<file path="config.mk">
export PLATFORM = asap7
export DESIGN_NAME = serial_comparer
export DESIGN_NICKNAME = d
export VERILOG_FILES = /design/src/rtl/serial_comparer_pkg.sv /design/src/rtl/serial_comparer_chunk_compare.sv /design/src/rtl/serial_comparer.sv
export SDC_FILE = /design/constraint.sdc
export NUM_CORES = 1
export LEC_CHECK = 0
export BUFFER_PORTS_ARGS = -buffer_cell BUFx2_ASAP7_75t_R
export CAP_MARGIN = 20
export CORE_MARGIN = 1.2
export CORE_UTILIZATION = 51
export CORNER = BC
export DETAILED_ROUTE_END_ITERATION = 16
export PLACE_DENSITY = 0.89
export SLEW_MARGIN = 20
export SYNTH_ARGS = -nofsm -noshare
export SYNTH_HDL_FRONTEND = slang
export SYNTH_SLANG_ARGS = --single-unit
</file>
<file path="constraint.sdc">
# times in ps, capacitances in fF
create_clock -name clk -period 290 [get_ports clk]
set_clock_uncertainty 10 [all_clocks]
set_input_delay 14.5 -clock clk [delete_from_list [all_inputs] [get_ports clk]]
set_output_delay 14.5 -clock clk [all_outputs]
set_load 3 [all_outputs]
</file>
<file path="src/rtl/serial_comparer_pkg.sv">
// Shared definitions for the serial comparer.
//   state_e        : controller states (IDLE / RUN / DONE)
//   CMP_*          : compare_select encodings
//   select_outcome : maps the final lt/eq/gt record onto the selected predicate
package serial_comparer_pkg;

  typedef enum logic [1:0] {
    ST_IDLE = 2'd0,
    ST_RUN  = 2'd1,
    ST_DONE = 2'd2
  } state_e;

  localparam logic [2:0] CMP_NE    = 3'd0;
  localparam logic [2:0] CMP_LT    = 3'd1;
  localparam logic [2:0] CMP_LE    = 3'd2;
  localparam logic [2:0] CMP_EQ    = 3'd3;
  localparam logic [2:0] CMP_GE    = 3'd4;
  localparam logic [2:0] CMP_GT    = 3'd5;
  localparam logic [2:0] CMP_TRUE  = 3'd6;
  localparam logic [2:0] CMP_FALSE = 3'd7;

  function automatic logic select_outcome(input logic [2:0] sel, input logic lt,
                                          input logic eq, input logic gt);
    logic res;
    res = 1'b0;
    case (sel)
      CMP_NE:    res = ~eq;
      CMP_LT:    res = lt;
      CMP_LE:    res = lt | eq;
      CMP_EQ:    res = eq;
      CMP_GE:    res = gt | eq;
      CMP_GT:    res = gt;
      CMP_TRUE:  res = 1'b1;
      default:   res = 1'b0;
    endcase
    return res;
  endfunction

endpackage

</file>
<file path="src/rtl/serial_comparer_chunk_compare.sv">
// chunk_compare: purely combinational unsigned magnitude compare of one chunk.
//   a_i, b_i : CHUNK-bit operands
//   lt_o     : a_i <  b_i
//   eq_o     : a_i == b_i
//   gt_o     : a_i >  b_i
module chunk_compare #(
  parameter int CHUNK = 8
) (
  input  logic [CHUNK-1:0] a_i,
  input  logic [CHUNK-1:0] b_i,
  output logic             lt_o,
  output logic             eq_o,
  output logic             gt_o
);

  always_comb begin
    lt_o = (a_i < b_i);
    eq_o = (a_i == b_i);
    gt_o = (a_i > b_i);
  end

endmodule

</file>
<file path="src/rtl/serial_comparer.sv">
// serial_comparer: compares A and B one CHUNK at a time, MSB chunk first, and
// reports the selected predicate as a zero-extended WIDTH-bit result.
// Assumes WIDTH % CHUNK == 0 and CHUNK >= 1.
//   clk, reset_n   : clock, asynchronous active-low reset
//   start, flush   : begin a compare / abort a running compare
//   A, B           : operands (latched when a compare is accepted)
//   signed_compare : 1 = two's complement, 0 = unsigned
//   compare_select : predicate (see CMP_* in the package)
//   busy           : compare in progress
//   done           : one-cycle pulse when S has just been updated
//   S              : result, bit 0 = outcome, upper bits zero
module serial_comparer
  import serial_comparer_pkg::*;
#(
  parameter int WIDTH      = 32,
  parameter int CHUNK      = 8,
  parameter int EARLY_EXIT = 0
) (
  input  logic             clk,
  input  logic             reset_n,
  input  logic             start,
  input  logic             flush,
  input  logic [WIDTH-1:0] A,
  input  logic [WIDTH-1:0] B,
  input  logic             signed_compare,
  input  logic [2:0]       compare_select,
  output logic             busy,
  output logic             done,
  output logic [WIDTH-1:0] S
);

  localparam int N     = WIDTH / CHUNK;
  localparam int IDX_W = (N > 1) ? $clog2(N) : 1;
  localparam logic [IDX_W-1:0] IDX_LAST = IDX_W'(N - 1);

  state_e           state_q, state_d;
  logic [WIDTH-1:0] a_q, b_q, s_q, s_d;
  logic             signed_q;
  logic [2:0]       sel_q;
  logic [IDX_W-1:0] idx_q;
  logic             lt_q, gt_q, lt_d, gt_d;
  logic             accept, run_last;
  logic [CHUNK-1:0] chunk_a, chunk_b;
  logic             c_lt, c_eq, c_gt;

  // A flush on the same cycle always wins, so the start is simply dropped.
  assign accept = ((state_q == ST_IDLE) || (state_q == ST_DONE)) && start && !flush;

  // Chunk mux. Flipping both sign bits of the top chunk turns an unsigned
  // compare into a two's-complement one; lower chunks stay unsigned.
  always_comb begin
    chunk_a = a_q[idx_q*CHUNK +: CHUNK];
    chunk_b = b_q[idx_q*CHUNK +: CHUNK];
    if (signed_q && (idx_q == IDX_LAST)) begin
      chunk_a[CHUNK-1] = ~chunk_a[CHUNK-1];
      chunk_b[CHUNK-1] = ~chunk_b[CHUNK-1];
    end
  end

  chunk_compare #(.CHUNK(CHUNK)) u_chunk_compare (
    .a_i  (chunk_a),
    .b_i  (chunk_b),
    .lt_o (c_lt),
    .eq_o (c_eq),
    .gt_o (c_gt)
  );

  // The first differing chunk decides; once recorded, lower chunks are ignored.
  always_comb begin
    lt_d     = (lt_q | gt_q) ? lt_q : c_lt;
    gt_d     = (lt_q | gt_q) ? gt_q : c_gt;
    run_last = (idx_q == '0) || ((EARLY_EXIT != 0) && !c_eq);
    s_d      = WIDTH'(select_outcome(sel_q, lt_d, ~(lt_d | gt_d), gt_d));
  end

  always_ff @(posedge clk or negedge reset_n) begin
    if (!reset_n) state_q <= ST_IDLE;
    else          state_q <= state_d;
  end

  always_comb begin
    state_d = state_q;
    case (state_q)
      ST_IDLE: if (accept) state_d = ST_RUN;
      ST_RUN: begin
        if (flush)         state_d = ST_IDLE;
        else if (run_last) state_d = ST_DONE;
      end
      ST_DONE: state_d = accept ? ST_RUN : ST_IDLE;
      default: state_d = ST_IDLE;
    endcase
  end

  always_comb begin
    busy = (state_q == ST_RUN);
    done = (state_q == ST_DONE);
    S    = s_q;
  end

  // Datapath: operands are frozen for the whole RUN; S only moves on the
  // cycle that completes a compare.
  always_ff @(posedge clk or negedge reset_n) begin
    if (!reset_n) begin
      a_q      <= '0;
      b_q      <= '0;
      s_q      <= '0;
      signed_q <= 1'b0;
      sel_q    <= 3'd0;
      idx_q    <= '0;
      lt_q     <= 1'b0;
      gt_q     <= 1'b0;
    end else if (accept) begin
      a_q      <= A;
      b_q      <= B;
      signed_q <= signed_compare;
      sel_q    <= compare_select;
      idx_q    <= IDX_LAST;
      lt_q     <= 1'b0;
      gt_q     <= 1'b0;
    end else if ((state_q == ST_RUN) && !flush) begin
      lt_q <= lt_d;
      gt_q <= gt_d;
      if (run_last) s_q   <= s_d;
      else          idx_q <= idx_q - 1'b1;
    end
  end

endmodule
</file>
After elaboration in Yosys (flattened, before gate mapping)
Cells that the tools add are included.
Widths: inputs -> output; s select.
{ "classes": {"n_addsub": 1, "magnitude_cmp": 2, "eq_ne": 12, "n_shift": 2, "muxes": 17, "bitwise": 8, "reduce_logical": 13} }
{ "op_table": {"columns": ["operator", "count"], "rows": [
  ["$shiftx 32x6->8", 2],
  ["$mux 2", 6],
  ["$eq 3x3->1 const B", 3],
  ["$mux 1", 9],
  ["$gt 8x8->1", 1],
  ["$lt 8x8->1", 1],
  ["$pmux 1 s7", 1],
  ["$eq 3x2->1 const B", 2],
  ["$pmux 2 s3", 1],
  ["$eq 2x2->1 const B", 2],
  ["$logic_and 1x1->1", 4],
  ["$logic_not 2->1", 2],
  ["$ne 2x2->1 const B", 2],
  ["$not 1->1", 4],
  ["$or 1x1->1", 4],
  ["$reduce_and 2->1", 2],
  ["$eq 3x1->1 const B", 1],
  ["$logic_not 3->1", 1],
  ["$ne 3x2->1 const B", 1],
  ["$reduce_and 3->1", 1],
  ["$eq 2x1->1 const B", 1],
  ["$reduce_bool 2->1", 1],
  ["$sub 2x1->2 const B", 1],
  ["$logic_not 1->1", 1],
  ["$logic_or 1x1->1", 1]
]} }
{ "totals": {"reg_bits": 75, "in_bits": 72, "word_cells": 64} }

Logic depth before layout (Yosys ltp)
Gate-level depths: netlist of the first run.
{ "depth": {"word_depth": 9, "depth_mapped": 11, "mapped_depth_nobuf": 9} }

Modules after synthesis
Synthesis of the first run repeated with hierarchy kept, for this count alone.
{ "unflattened": {"hier_cells": 451, "area_unflattened_um2": 61.076} }
{ "by_module_without_submodules": {"columns": ["module", "instances", "cells_per_inst", "area_per_inst_um2", "seq_area_each_um2"], "rows": [
  ["serial_comparer", 1, 417, 57.460, 28.431],
  ["chunk_compare", 1, 34, 3.616, 0.000]
]} }

Least setup slack after synthesis of the first run
OpenSTA, ideal clock, no wires.
{ "synth_timing": {"path_type": "flip-flop to flip-flop", "from": "register idx_q[0]", "to": "register s_q[0], in the netlist S[0]", "setup_time_ps": 14.6, "arrival_ps": 258.7, "required_ps": 265.4, "slack_ps": 6.7, "path_stages_with_launch": 11, "period_less_slack_ps": 283.3, "cell_sequence": "DFFASRHQNx1 -> BUFx3 -> BUFx3 -> OA211x2 -> OR4x1 -> AOI211x1 -> AND4x1 -> OA211x2 -> AO221x1 -> OA21x2 -> AO21x2"} }
{ "synth_between": {"elab_chain_len": 9, "word_cells_on_any_way": 19} }
{ "synth_rtl": {"columns": ["item", "line_no", "source"], "rows": [
  ["start: declaration", "serial_comparer.sv:40", "logic [IDX_W-1:0] idx_q;"],
  ["start signal: assignment", "serial_comparer.sv:124", "else idx_q <= idx_q - 1'b1;"],
  ["$shiftx 32x6->8 (tied with other cells)", "serial_comparer.sv:52", "chunk_a = a_q[idx_q*CHUNK +: CHUNK];"],
  ["$not 1->1 (tied with other cells)", "serial_comparer.sv:55", "chunk_a[CHUNK-1] = ~chunk_a[CHUNK-1];"],
  ["$mux 1", "serial_comparer.sv:54", "if (signed_q && (idx_q == IDX_LAST)) begin"],
  ["$lt 8x8->1 / $gt 8x8->1 (equally long branches)", "serial_comparer_chunk_compare.sv:17, serial_comparer_chunk_compare.sv:19", null],
  ["$mux 1, on equally long branches", "serial_comparer.sv:70, serial_comparer.sv:71", null],
  ["$or 1x1->1", "serial_comparer.sv:73", "s_d = WIDTH'(select_outcome(sel_q, lt_d, ~(lt_d | gt_d), gt_d));"],
  ["$not 1->1", "serial_comparer.sv:73", null],
  ["$or 1x1->1, on equally long branches", "serial_comparer_pkg.sv:31, serial_comparer_pkg.sv:29", null],
  ["$pmux 1 s7", "serial_comparer_pkg.sv:26", "case (sel)"],
  ["end signal: assignment", "serial_comparer.sv:106", "s_q <= '0;"],
  ["end signal: assignment", "serial_comparer.sv:123", "if (run_last) s_q <= s_d;"],
  ["end: declaration", "serial_comparer.sv:37", "logic [WIDTH-1:0] a_q, b_q, s_q, s_d;"]
]} }
Parallel ways exist; a longest one is shown, timed or not.
A chain may end at the register's enable or synchronous reset.

Worst setup path in the final report of the first run
Ends and elaborated chain as after synthesis.

==> results of run 1 <==
## per-layer routing
| layer | up-vias | GRT usage (%) | wire length, µm |
|---|---|---|---|
| M6 | 0 | 0 | 0 |
| M3 | 539 | 22.46 | 931 |
| M2 | 3099 | 20.32 | 546 |
| M5 | 0 | 4.137 | 98 |
| M1 | 2110 | - | - |
| M7 | - | 0 | 0 |
| M4 | 88 | 3.755 | 201 |
## cells in the mapped netlist, types with 3 or more instances
cell         instances
AND2x2              40
AND2x4               4
AND3x1               7
AND4x1               3
AO211x2             25
AO21x1              63
AO221x1              6
AOI211x1            10
AOI21x1              4
BUFx2               53
BUFx3                4
BUFx6f               3
DFFASRHQNx1         75
INVx1               20
NAND2x1             23
NOR2x1              51
OA211x2             14
OA21x2              14
OAI21x1              4
OR2x2                3
OR3x1                4
## cells by family after synthesis
| family | Yosys count |
|---|---|
| AOI/OAI and AO/OA | 148 |
| and+or+nand+nor | 139 |
| buffers and inverters | 84 |
| DFF | 75 |
| adders and majority gates | 2 |
| other | 2 |
## power groups by stage
stage          registers [mW]  logic, mW  clock network, mW
2_1_floorplan           0.523      0.725                  0
3_3_place_gp            0.538      0.837                  0
3_5_place_dp            0.538      0.854                  0
4_1_cts                 0.531      0.957              0.257
5_1_grt                 0.539       1.04              0.273
6_report                0.536       1.01              0.262
## area by class of cell
class | instances | area share, %
Multi-Input combinational cell | 289 | 34.34
Timing Repair Buffer | 299 | 24.87
Tap cell | 82 | 2.559
Tie cell | 106 | 4.961
Sequential cell | 75 | 30.42
Clock inverter | 5 | 0.4524
Clock buffer | 11 | 1.310
Inverter | 22 | 1.092
## sequential cells by signal (all words and copies together) (netlist names)
| name | cells |
|---|---|
| idx_q | 2 |
| sel_q | 3 |
| lt_q | 1 |
| a_q | 32 |
| state_q | 2 |
| S | 1 |
| b_q | 32 |
| gt_q | 1 |
| signed_q | 1 |
## path summary, 6_finish.rpt
check                          end  depth (start not counted)
max                           S[0]                         11
min                        b_q[29]                          5
max reg2reg                   S[0]                         11
min reg2reg                b_q[27]                          2
max in group asynchronous  a_q[30]                          5
min in group asynchronous  a_q[10]                          5
## worst max-delay path: stages, from the launching register on
cell and delay [ps]:
DFFASRHQNx1 58, BUFx6f 22, BUFx12f 16, NAND2x1 9, OA211x2 28, OR4x1 31
AOI211x1 12, AND4x1 29, OA211x2 22, AO221x1 18, OA21x2 16, AO21x2 12
## what timing repair did
action | CTS | global route
pin swaps | 1 | 0
setup endpoints to repair | 1 | 1
gates resized for setup | 5 | 0
setup buffers | 3 | 0
endpoints found under the hold margin | 101 | 54
gates cloned | 0 | 0
hold buffers | 141 | 53
## stage by stage
stage | power (mW) | cells | hold slack, ps | util, % | instance area [µm²]
2_1_floorplan | 1.248 | 554 | -12.40 | - | 71.19
3_3_place_gp | 1.375 | 676 | 19.18 | 61.48 | 77.17
3_5_place_dp | 1.393 | 676 | 19.33 | 61.48 | 77.17
4_1_cts | 1.745 | 836 | -31.06 | 71.37 | 89.59
5_1_grt | 1.854 | 889 | 0.3294 | 74.45 | 93.46
6_report | 1.808 | 889 | 1.567 | 74.45 | 93.46
==> results.json, run 1 <==
{
  "final_common_cell": "BUFx2",
  "final_cell_mix": "BUFx2 (269), DFFASRHQNx1 (75), TIEHIx1 (75)",
  "p_seq_share_pct": 29.6,
  "dp_hpwl_mm": 1.007,
  "dr.pass1.iters": 6,
  "initial_core_util_pct": 53.09,
  "final-hold-violation-count": 0,
  "fmax_mhz": 3316,
  "ir_worst_vdd_mv": 5.936,
  "grt_max_degree": 69,
  "p_leak_nw": 45.89,
  "synthCells": 450,
  "diodes": 0,
  "die_h_um": 13.83,
  "wirelength_mm": 1.779,
  "track_usage_pct": 10.38,
  "critPathRequiredTime_ps": 315,
  "syn_area_um2": 66.65,
  "pre_cts_slack_ps": -5.387,
  "synthXorXnorAreaFrac_pct": 0,
  "multi_input_area_um2": 32.09,
  "hold_class": "in2reg",
  "cts_num_sinks": 75,
  "crit_arrival_ps": 327,
  "fin_crit_ps": 301.5,
  "fin_crit_sh_pct": 104.0,
  "netSwitchingFraction_pct": 38.50,
  "clk_latency_ps": 49,
  "r2r_start": "idx_q[0]",
  "clock_path_buffers": 2,
  "clkTransAtPathRegs_ps": 20,
  "combPwrFrac_pct": 55.9,
  "yosys.area_share.adder_pct": 0.3938,
  "grt_overflow_total": 0,
  "grt_pass1_wl_mm": 2.553,
  "cap_violations": 0,
  "wl_per_cell_um": 2.001,
  "fill_cells": 500,
  "setup_viol_count_final": 1,
  "rsz0062_at_grt": "true",
  "critical_path.startpoint_type": "flop",
  "ys_seq_area_share_pct": 42.66,
  "drive_above_1_share_pct": 52.54,
  "grt_pass1_vias": 5186,
  "vias": 5836,
  "syn_avg_cell_area_um2": 0.1481,
  "drt-initial-drc-count": 131,
  "core-area_um2": 125.5,
  "cts_root_buf": "BUFx4",
  "core.rowCount": 41,
  "async_flop_share_pct": 100.0,
  "synth_flop_cell": "DFFASRHQNx1",
  "h-tree-depth": 3,
  "slew_headroom_pct": 53.59,
  "setup_tns_ps": -11.55,
  "ys_seq_elements": 75,
  "min-delay-start": "B[29]",
  "p_clk_share_pct": 14.5,
  "violations": "negative setup slack",
  "crit_start": "idx_q[0]",
  "area_delta_synth_final_pct": 40.23,
  "ys_warn_count": 1,
  "cts_buffers": 9,
  "seq_area_um2": 28.43,
  "outcome": "finished with violations",
  "die_w_um": 13.83,
  "netlist.area_leader.share_pct": 42.66,
  "r2r_slack_ps": -12,
  "synth_top_cells_by_area": "DFFASRHQNx1 (43%), AO211x2 (8.8%), AO21x1 (8.3%)",
  "setup_slack_ps": -11.55,
  "critPathKind": "reg2reg",
  "intPower_mw": 1.112,
  "num_io_pins": 106,
  "fin_nets": 874,
  "slew_viol_final": 0,
  "synth_top_cell_by_area": "DFFASRHQNx1",
  "place.gp.congestion": 0.5603,
  "dieArea_um2": 191.3,
  "port_buffers": 74,
  "synth-compound-area-share_pct": 28.59,
  "end_kind": "flop",
  "ys_types": 37,
  "p_switching_mw": 0.6962,
  "p_per_area_nw_per_um2": 19350,
  "worstPathMaxFanout": 14,
  "drc": 0,
  "synth-simple-area-share_pct": 19.14,
  "synth_comb_area_leader": "compound AO/OA/AOI/OAI gates",
  "worst_slew_pin_slew_ps": 148.5,
  "via_per_inst": 6.565,
  "drtAntennaViolNets": 0,
  "cts_tree": "done"
}
Note: power is estimated with default switching activity, not from simulation.
==> run 2, diff against run 1 <==
- clock period: 290 -> 254 ps (I/O delays scaled with it)
==> results.json, run 2 (synthesis results as in run 1) <==
{
  "rr_worst_depth": 11,
  "routedLengthm2_um": 555,
  "violations": "negative setup slack",
  "end_kind": "flop",
  "slew_viol_final": 0,
  "r2r_start": "idx_q[0]",
  "cp_top_family": "compound AO/OA/AOI/OAI gates",
  "fin_crit_sh_pct": 116.6,
  "grt_max_degree": 40,
  "die_w_um": 13.83,
  "critPathKind": "reg2reg",
  "worst_path_most_repeated_cell": "AO221x1",
  "dieArea_um2": 191.3,
  "worstPathMaxFanout": 7,
  "fmax_mhz": 3377,
  "path_buf_inv": 3,
  "cap_violations": 0,
  "drtAntennaViolNets": 0,
  "track_usage_pct": 11.26,
  "clk_latency_ps": 49,
  "setup_slack_ps": -42.13,
  "clock_path_buffers": 2,
  "core.rowCount": 41,
  "grt_pass1_vias": 5537,
  "critPathRequiredTime_ps": 278,
  "crit_arrival_ps": 320,
  "worstReg2RegEnd": "S[0]",
  "setup_viol_count_final": 3,
  "outcome": "finished with violations",
  "core-area_um2": 125.5,
  "pre_cts_slack_ps": -39.46,
  "fin_crit_ps": 296.1,
  "biggestRegsByFlops": "a_q: 32 flops, b_q: 32 flops, sel_q: 3 flops",
  "critical_path.startpoint_type": "flop",
  "wl_per_cell_um": 1.953,
  "p_per_area_nw_per_um2": 22220,
  "ir_worst_vdd_mv": 7.490,
  "wirelength_mm": 1.799,
  "diodes": 0,
  "cts_tree": "done",
  "num_io_pins": 106,
  "crit_end": "S[0]",
  "fin_nets": 907,
  "slew_headroom_pct": 69.01,
  "path_depth": 11,
  "cts_num_sinks": 75,
  "via_per_inst": 6.305,
  "hold_class": "in2reg",
  "cts_root_buf": "BUFx4",
  "wl_m3_um": 976,
  "die_h_um": 13.83,
  "final_cell_mix": "BUFx2 (276), DFFASRHQNx1 (75), TIEHIx1 (75)",
  "initial_core_util_pct": 53.09,
  "final-hold-violation-count": 0,
  "drt-initial-drc-count": 114,
  "h-tree-depth": 3,
  "slowest_stage": "DFFASRHQNx1",
  "cp_cell_sequence": "BUFx3 > INVx3 > BUFx6f > AO211x2 > AO221x1 > AND5x2 > AND4x1 > OA211x2 > AO221x1 > OA21x2 > AO21x2",
  "grt_pass1_wl_mm": 2.759,
  "place.gp.congestion": 0.5828,
  "p_leak_nw": 48.22,
  "grt_overflow_total": 0,
  "cpPeakStageDelay_ps": 45,
  "clkTransAtPathRegs_ps": 19,
  "rsz0062_at_grt": "true",
  "drc": 0,
  "r2r_slack_ps": -42,
  "final_common_cell": "BUFx2",
  "crit_start": "idx_q[0]",
  "dp_hpwl_mm": 1.036,
  "wl_m4_um": 170,
  "vias": 5807,
  "worst_hold_slack_ps": 1.140,
  "drive_above_1_share_pct": 54.35,
  "port_buffers": 74,
  "area_delta_synth_final_pct": 44.17,
  "worst_slew_pin_slew_ps": 99.18,
  "dr.pass1.iters": 6,
  "cts_buffers": 9
}
run 2: cell types whose count changed in the layout (fill, tap and decap cells not counted):
cell | before | now
BUFx12 | 1 | 2
BUFx12f | 1 | 0
BUFx2 | 269 | 276
BUFx24 | 1 | 0
BUFx3 | 21 | 44
BUFx6f | 8 | 12
BUFx8 | 0 | 1
INVx3 | 5 | 4
INVx4 | 0 | 1
INVx5 | 2 | 0
run 2: routing by layer:
layer  global-route usage (%)  share of wire [%]
M2                      21.11                 31
M3                      25.88                 54
M4                      2.668                9.4
M5                      4.952                5.3
M6                          0                  0
M7                          0                  0
run 2: power by group:
part	switching (mW)	internal (mW)	total (mW)
Combinational	0.541	0.667	1.21
Clock	0.163	0.161	0.325
Sequential	0.0903	0.511	0.601
Total	0.795	1.34	2.13
run 2: cell type report:
cell class                 instances  area, µm²
tap                               82      2.391
inverter                          22      1.021
clock inverter                     3     0.2333
clock buffer                      12      1.560
timing repair buffer             332      25.72
sequential                        75      28.43
fill                             466      29.45
tie                              106      4.636
multi-input combinational        289      32.09
run 2: worst min-delay path by stage:
stage / startpoint / end / slack [ps] / depth (start not counted)
floorplan: reset_n / S[0] / -14 / 0
global placement: A[22] / a_q[22] / 17 / 2
detailed placement: A[0] / a_q[0] / 18 / 2
CTS: A[20] / a_q[20] / -33 / 2
global route: A[15] / a_q[15] / -0.2 / 5
finish: A[25] / a_q[25] / 1 / 5
run 2: worst reg2reg max path, delay by kind of cell, from the launching register on:
kind | cells | stage delay, ps
compound gates | 6 | 113
simple gates | 2 | 62
buf+inv | 3 | 51
flops | 1 | 45
run 2: timing repair:
| item | CTS | global route |
|---|---|---|
| cloned | 2 | 0 |
| endpoints found under the setup margin | 3 | 3 |
| setup buffers | 1 | 0 |
| hold buffers | 147 | 55 |
| pin swaps | 4 | 2 |
| hold endpoints to repair | 105 | 61 |
| resized for setup | 8 | 0 |
run 2: stage by stage:
stage	cell area (µm²)	utilization, %	TNS (ps)	std cells	power [mW]
finish	96.08	76.54	-80.89	921	2.135
global route	96.08	76.54	-90.51	921	2.191
CTS	92.07	73.34	-61.29	866	2.068
detailed placement	79.13	63.03	-67.57	701	1.639
global placement	79.13	63.03	-54.95	701	1.616
floorplan	71.25	-	-37.52	554	1.428
==> run 3, diff against run 2 <==
- ABC_AREA: not set -> 1
- CORE_MARGIN: 1.2 -> 2.5
- PLACE_DENSITY: 0.89 -> 0.88
==> results.json, run 3 <==
{
  "outcome": "finished with violations",
  "violations": "negative setup slack",
  "multi_input_area_um2": 36.06,
  "end_kind": "flop",
  "final_cell_mix": "BUFx2 (300), NOR2x1 (137), DFFASRHQNx1 (75), TIEHIx1 (75), AO21x1 (70)",
  "synth.most_common_cell": "NOR2x1",
  "slew_headroom_pct": 69.36,
  "ys_warn_count": 1,
  "die_w_um": 16.83,
  "place.gp.congestion": 0.5488,
  "worst_slew_pin_slew_ps": 98.06,
  "cts_num_sinks": 75,
  "syn_area_um2": 71.37,
  "fin_crit_sh_pct": 113.4,
  "ys_seq_area_share_pct": 39.84,
  "pre_cts_slack_ps": -31.15,
  "vias": 6091,
  "min-delay-start": "start",
  "setup_tns_ps": -77.39,
  "critPathRequiredTime_ps": 279,
  "drt-initial-drc-count": 147,
  "final_common_cell": "BUFx2",
  "syn_avg_cell_area_um2": 0.1372,
  "setup_slack_ps": -33.91,
  "synth_top_cell_by_area": "DFFASRHQNx1",
  "r2r_slack_ps": -34,
  "dp_cells": 781,
  "drtAntennaViolNets": 0,
  "h-tree-depth": 3,
  "critPathKind": "reg2reg",
  "wl_per_cell_um": 1.846,
  "clk_latency_ps": 49,
  "core.rowCount": 43,
  "min_delay_worst_endpoint": "state_q[0]",
  "synth_top_cells_by_area": "DFFASRHQNx1 (40%), NOR2x1 (17%), AO21x1 (8.6%)",
  "grt_max_degree": 52,
  "synth_common_cells": "NOR2x1 (141), DFFASRHQNx1 (75), AO21x1 (70), BUFx2 (46), OAI21x1 (44)",
  "grt_pass1_vias": 5735,
  "final-hold-violation-count": 0,
  "cts_root_buf": "BUFx4",
  "diodes": 0,
  "core-area_um2": 136.7,
  "dr.pass1.iters": 4,
  "hold_class": "in2reg",
  "dp_hpwl_mm": 1.261,
  "clkTransAtPathRegs_ps": 17,
  "cts_tree": "done",
  "cap_violations": 0,
  "drive_above_1_share_pct": 44.36,
  "biggestRegsByFlops": "a_q: 32 flops, b_q: 32 flops, sel_q: 3 flops",
  "ir_worst_vdd_mv": 8.267,
  "p_per_area_nw_per_um2": 24730,
  "crit_arrival_ps": 313,
  "clock_path_buffers": 2,
  "seq_area_um2": 28.43,
  "initial_core_util_pct": 52.22,
  "rr_worst_depth": 14,
  "fill_cells": 562,
  "fin_crit_ps": 287.9,
  "worstPathMaxFanout": 10,
  "hold_depth": 3,
  "area_delta_synth_final_pct": 44.70,
  "async_flop_share_pct": 100.0,
  "setup_viol_count_final": 3,
  "grt_pass1_wl_mm": 2.838,
  "fmax_mhz": 3473,
  "die_h_um": 16.83,
  "track_usage_pct": 7.740,
  "fin_cells": 1026,
  "fin_nets": 1007,
  "r2r_start": "idx_q[0]",
  "dieArea_um2": 283.2,
  "rsz0062_at_grt": "true",
  "ys_types": 31,
  "fin_total_pwr_mw": 2.554,
  "critical_path.startpoint_type": "flop",
  "worstReg2RegEnd": "S[0]",
  "slew_viol_final": 0,
  "via_per_inst": 5.937,
  "netlist.area_leader.share_pct": 39.84,
  "synth_flop_cell": "DFFASRHQNx1",
  "synthCells": 520,
  "cts_buffers": 9,
  "wirelength_mm": 1.894,
  "port_buffers": 74,
  "grt_overflow_total": 0,
  "ys_seq_elements": 75,
  "drc": 0,
  "num_io_pins": 106,
  "p_leak_nw": 52.21
}
[run 3: changes by cell type after synthesis, moves of 9 or more]
cell | before | now
AOI211x1 | 10 | 1
OAI21x1 | 4 | 44
NOR2x1 | 51 | 141
AND2x2 | 40 | 2
AO211x2 | 25 | 0
NOR2x2 | 0 | 16
OA211x2 | 14 | 2
NAND2x1 | 23 | 32
OA21x2 | 14 | 1
AOI21x1 | 4 | 14
[run 3: power by group]
part           switching, mW  internal [mW]
Combinational          0.871          0.752
Clock                  0.161          0.146
Sequential             0.114          0.510
Total                   1.15           1.41
[run 3: worst max-delay path by stage]
stage,from,endpoint,slack [ps]
global placement,idx_q[0],S[0],-24
finish,idx_q[0],S[0],-34
CTS,idx_q[0],S[0],-29
detailed placement,idx_q[0],S[0],-31
global route,idx_q[0],S[0],-44
floorplan,idx_q[0],S[0],-9
[run 3: cell families after synthesis]
kind of cell | Yosys count | synth area share (%)
AND/OR/NAND/NOR | 205 | 27.07
other | 2 | 0.1226
AO/OA/AOI/OAI | 142 | 20.82
flip-flops | 75 | 39.84
XOR/XNOR | 9 | 2.063
buffers and inverters | 87 | 10.09
[run 3: stage by stage]
| step | utilization [%] | hold WS, ps | area, µm² |
|---|---|---|---|
| finish | 75.56 | 1.206 | 103.3 |
| global placement | 61.31 | 14.11 | 83.79 |
| global route | 75.56 | -0.004496 | 103.3 |
| CTS | 72.23 | -34.56 | 98.72 |
| floorplan | - | -14.20 | 76.15 |
| detailed placement | 61.31 | 15.00 | 83.79 |
[run 3: worst max-delay path: stages (launching register included)]
cell and delay, ps:
DFFASRHQNx1 47, BUFx4 29, BUFx12f 16, OAI21x1 14, NOR2x2 11, NOR2x2 10, XOR2x1 25, NOR2x2 14
NAND2x2 14, NOR2x2 12, OAI21x1 22, AOI211x1 15, NOR2x1 12, NOR2x1 9, AOI21x1 8
[run 3: area by class of cell]
class	count	share of cell area [%]
repair buffers	357	27.32
clock buffers	13	1.426
multi-input cells	356	34.91
tie cells	106	4.490
well taps	86	2.428
clock inverters	3	0.2400
flip-flops and latches	75	27.53
repair inverters	1	0.1129
inverters	29	1.539
[run 3: routing by layer]
layer	global-route usage [%]	wire (µm)	vias to the layer above
M1	-	-	2360
M5	2.665	97	2
M7	0	0	-
M3	16.83	1002	396
M2	14.61	577	3247
M6	0	0	0
M4	3.404	216	86
[run 3: repair_timing]
action                                  4_1_cts  5_1_grt
hold buffers                                163       61
gates cloned                                  3        1
resized for setup                            19        0
pin swaps                                    12        0
endpoints found under the setup margin        3        3
setup buffers                                 1        0
hold endpoints to repair                     92       29
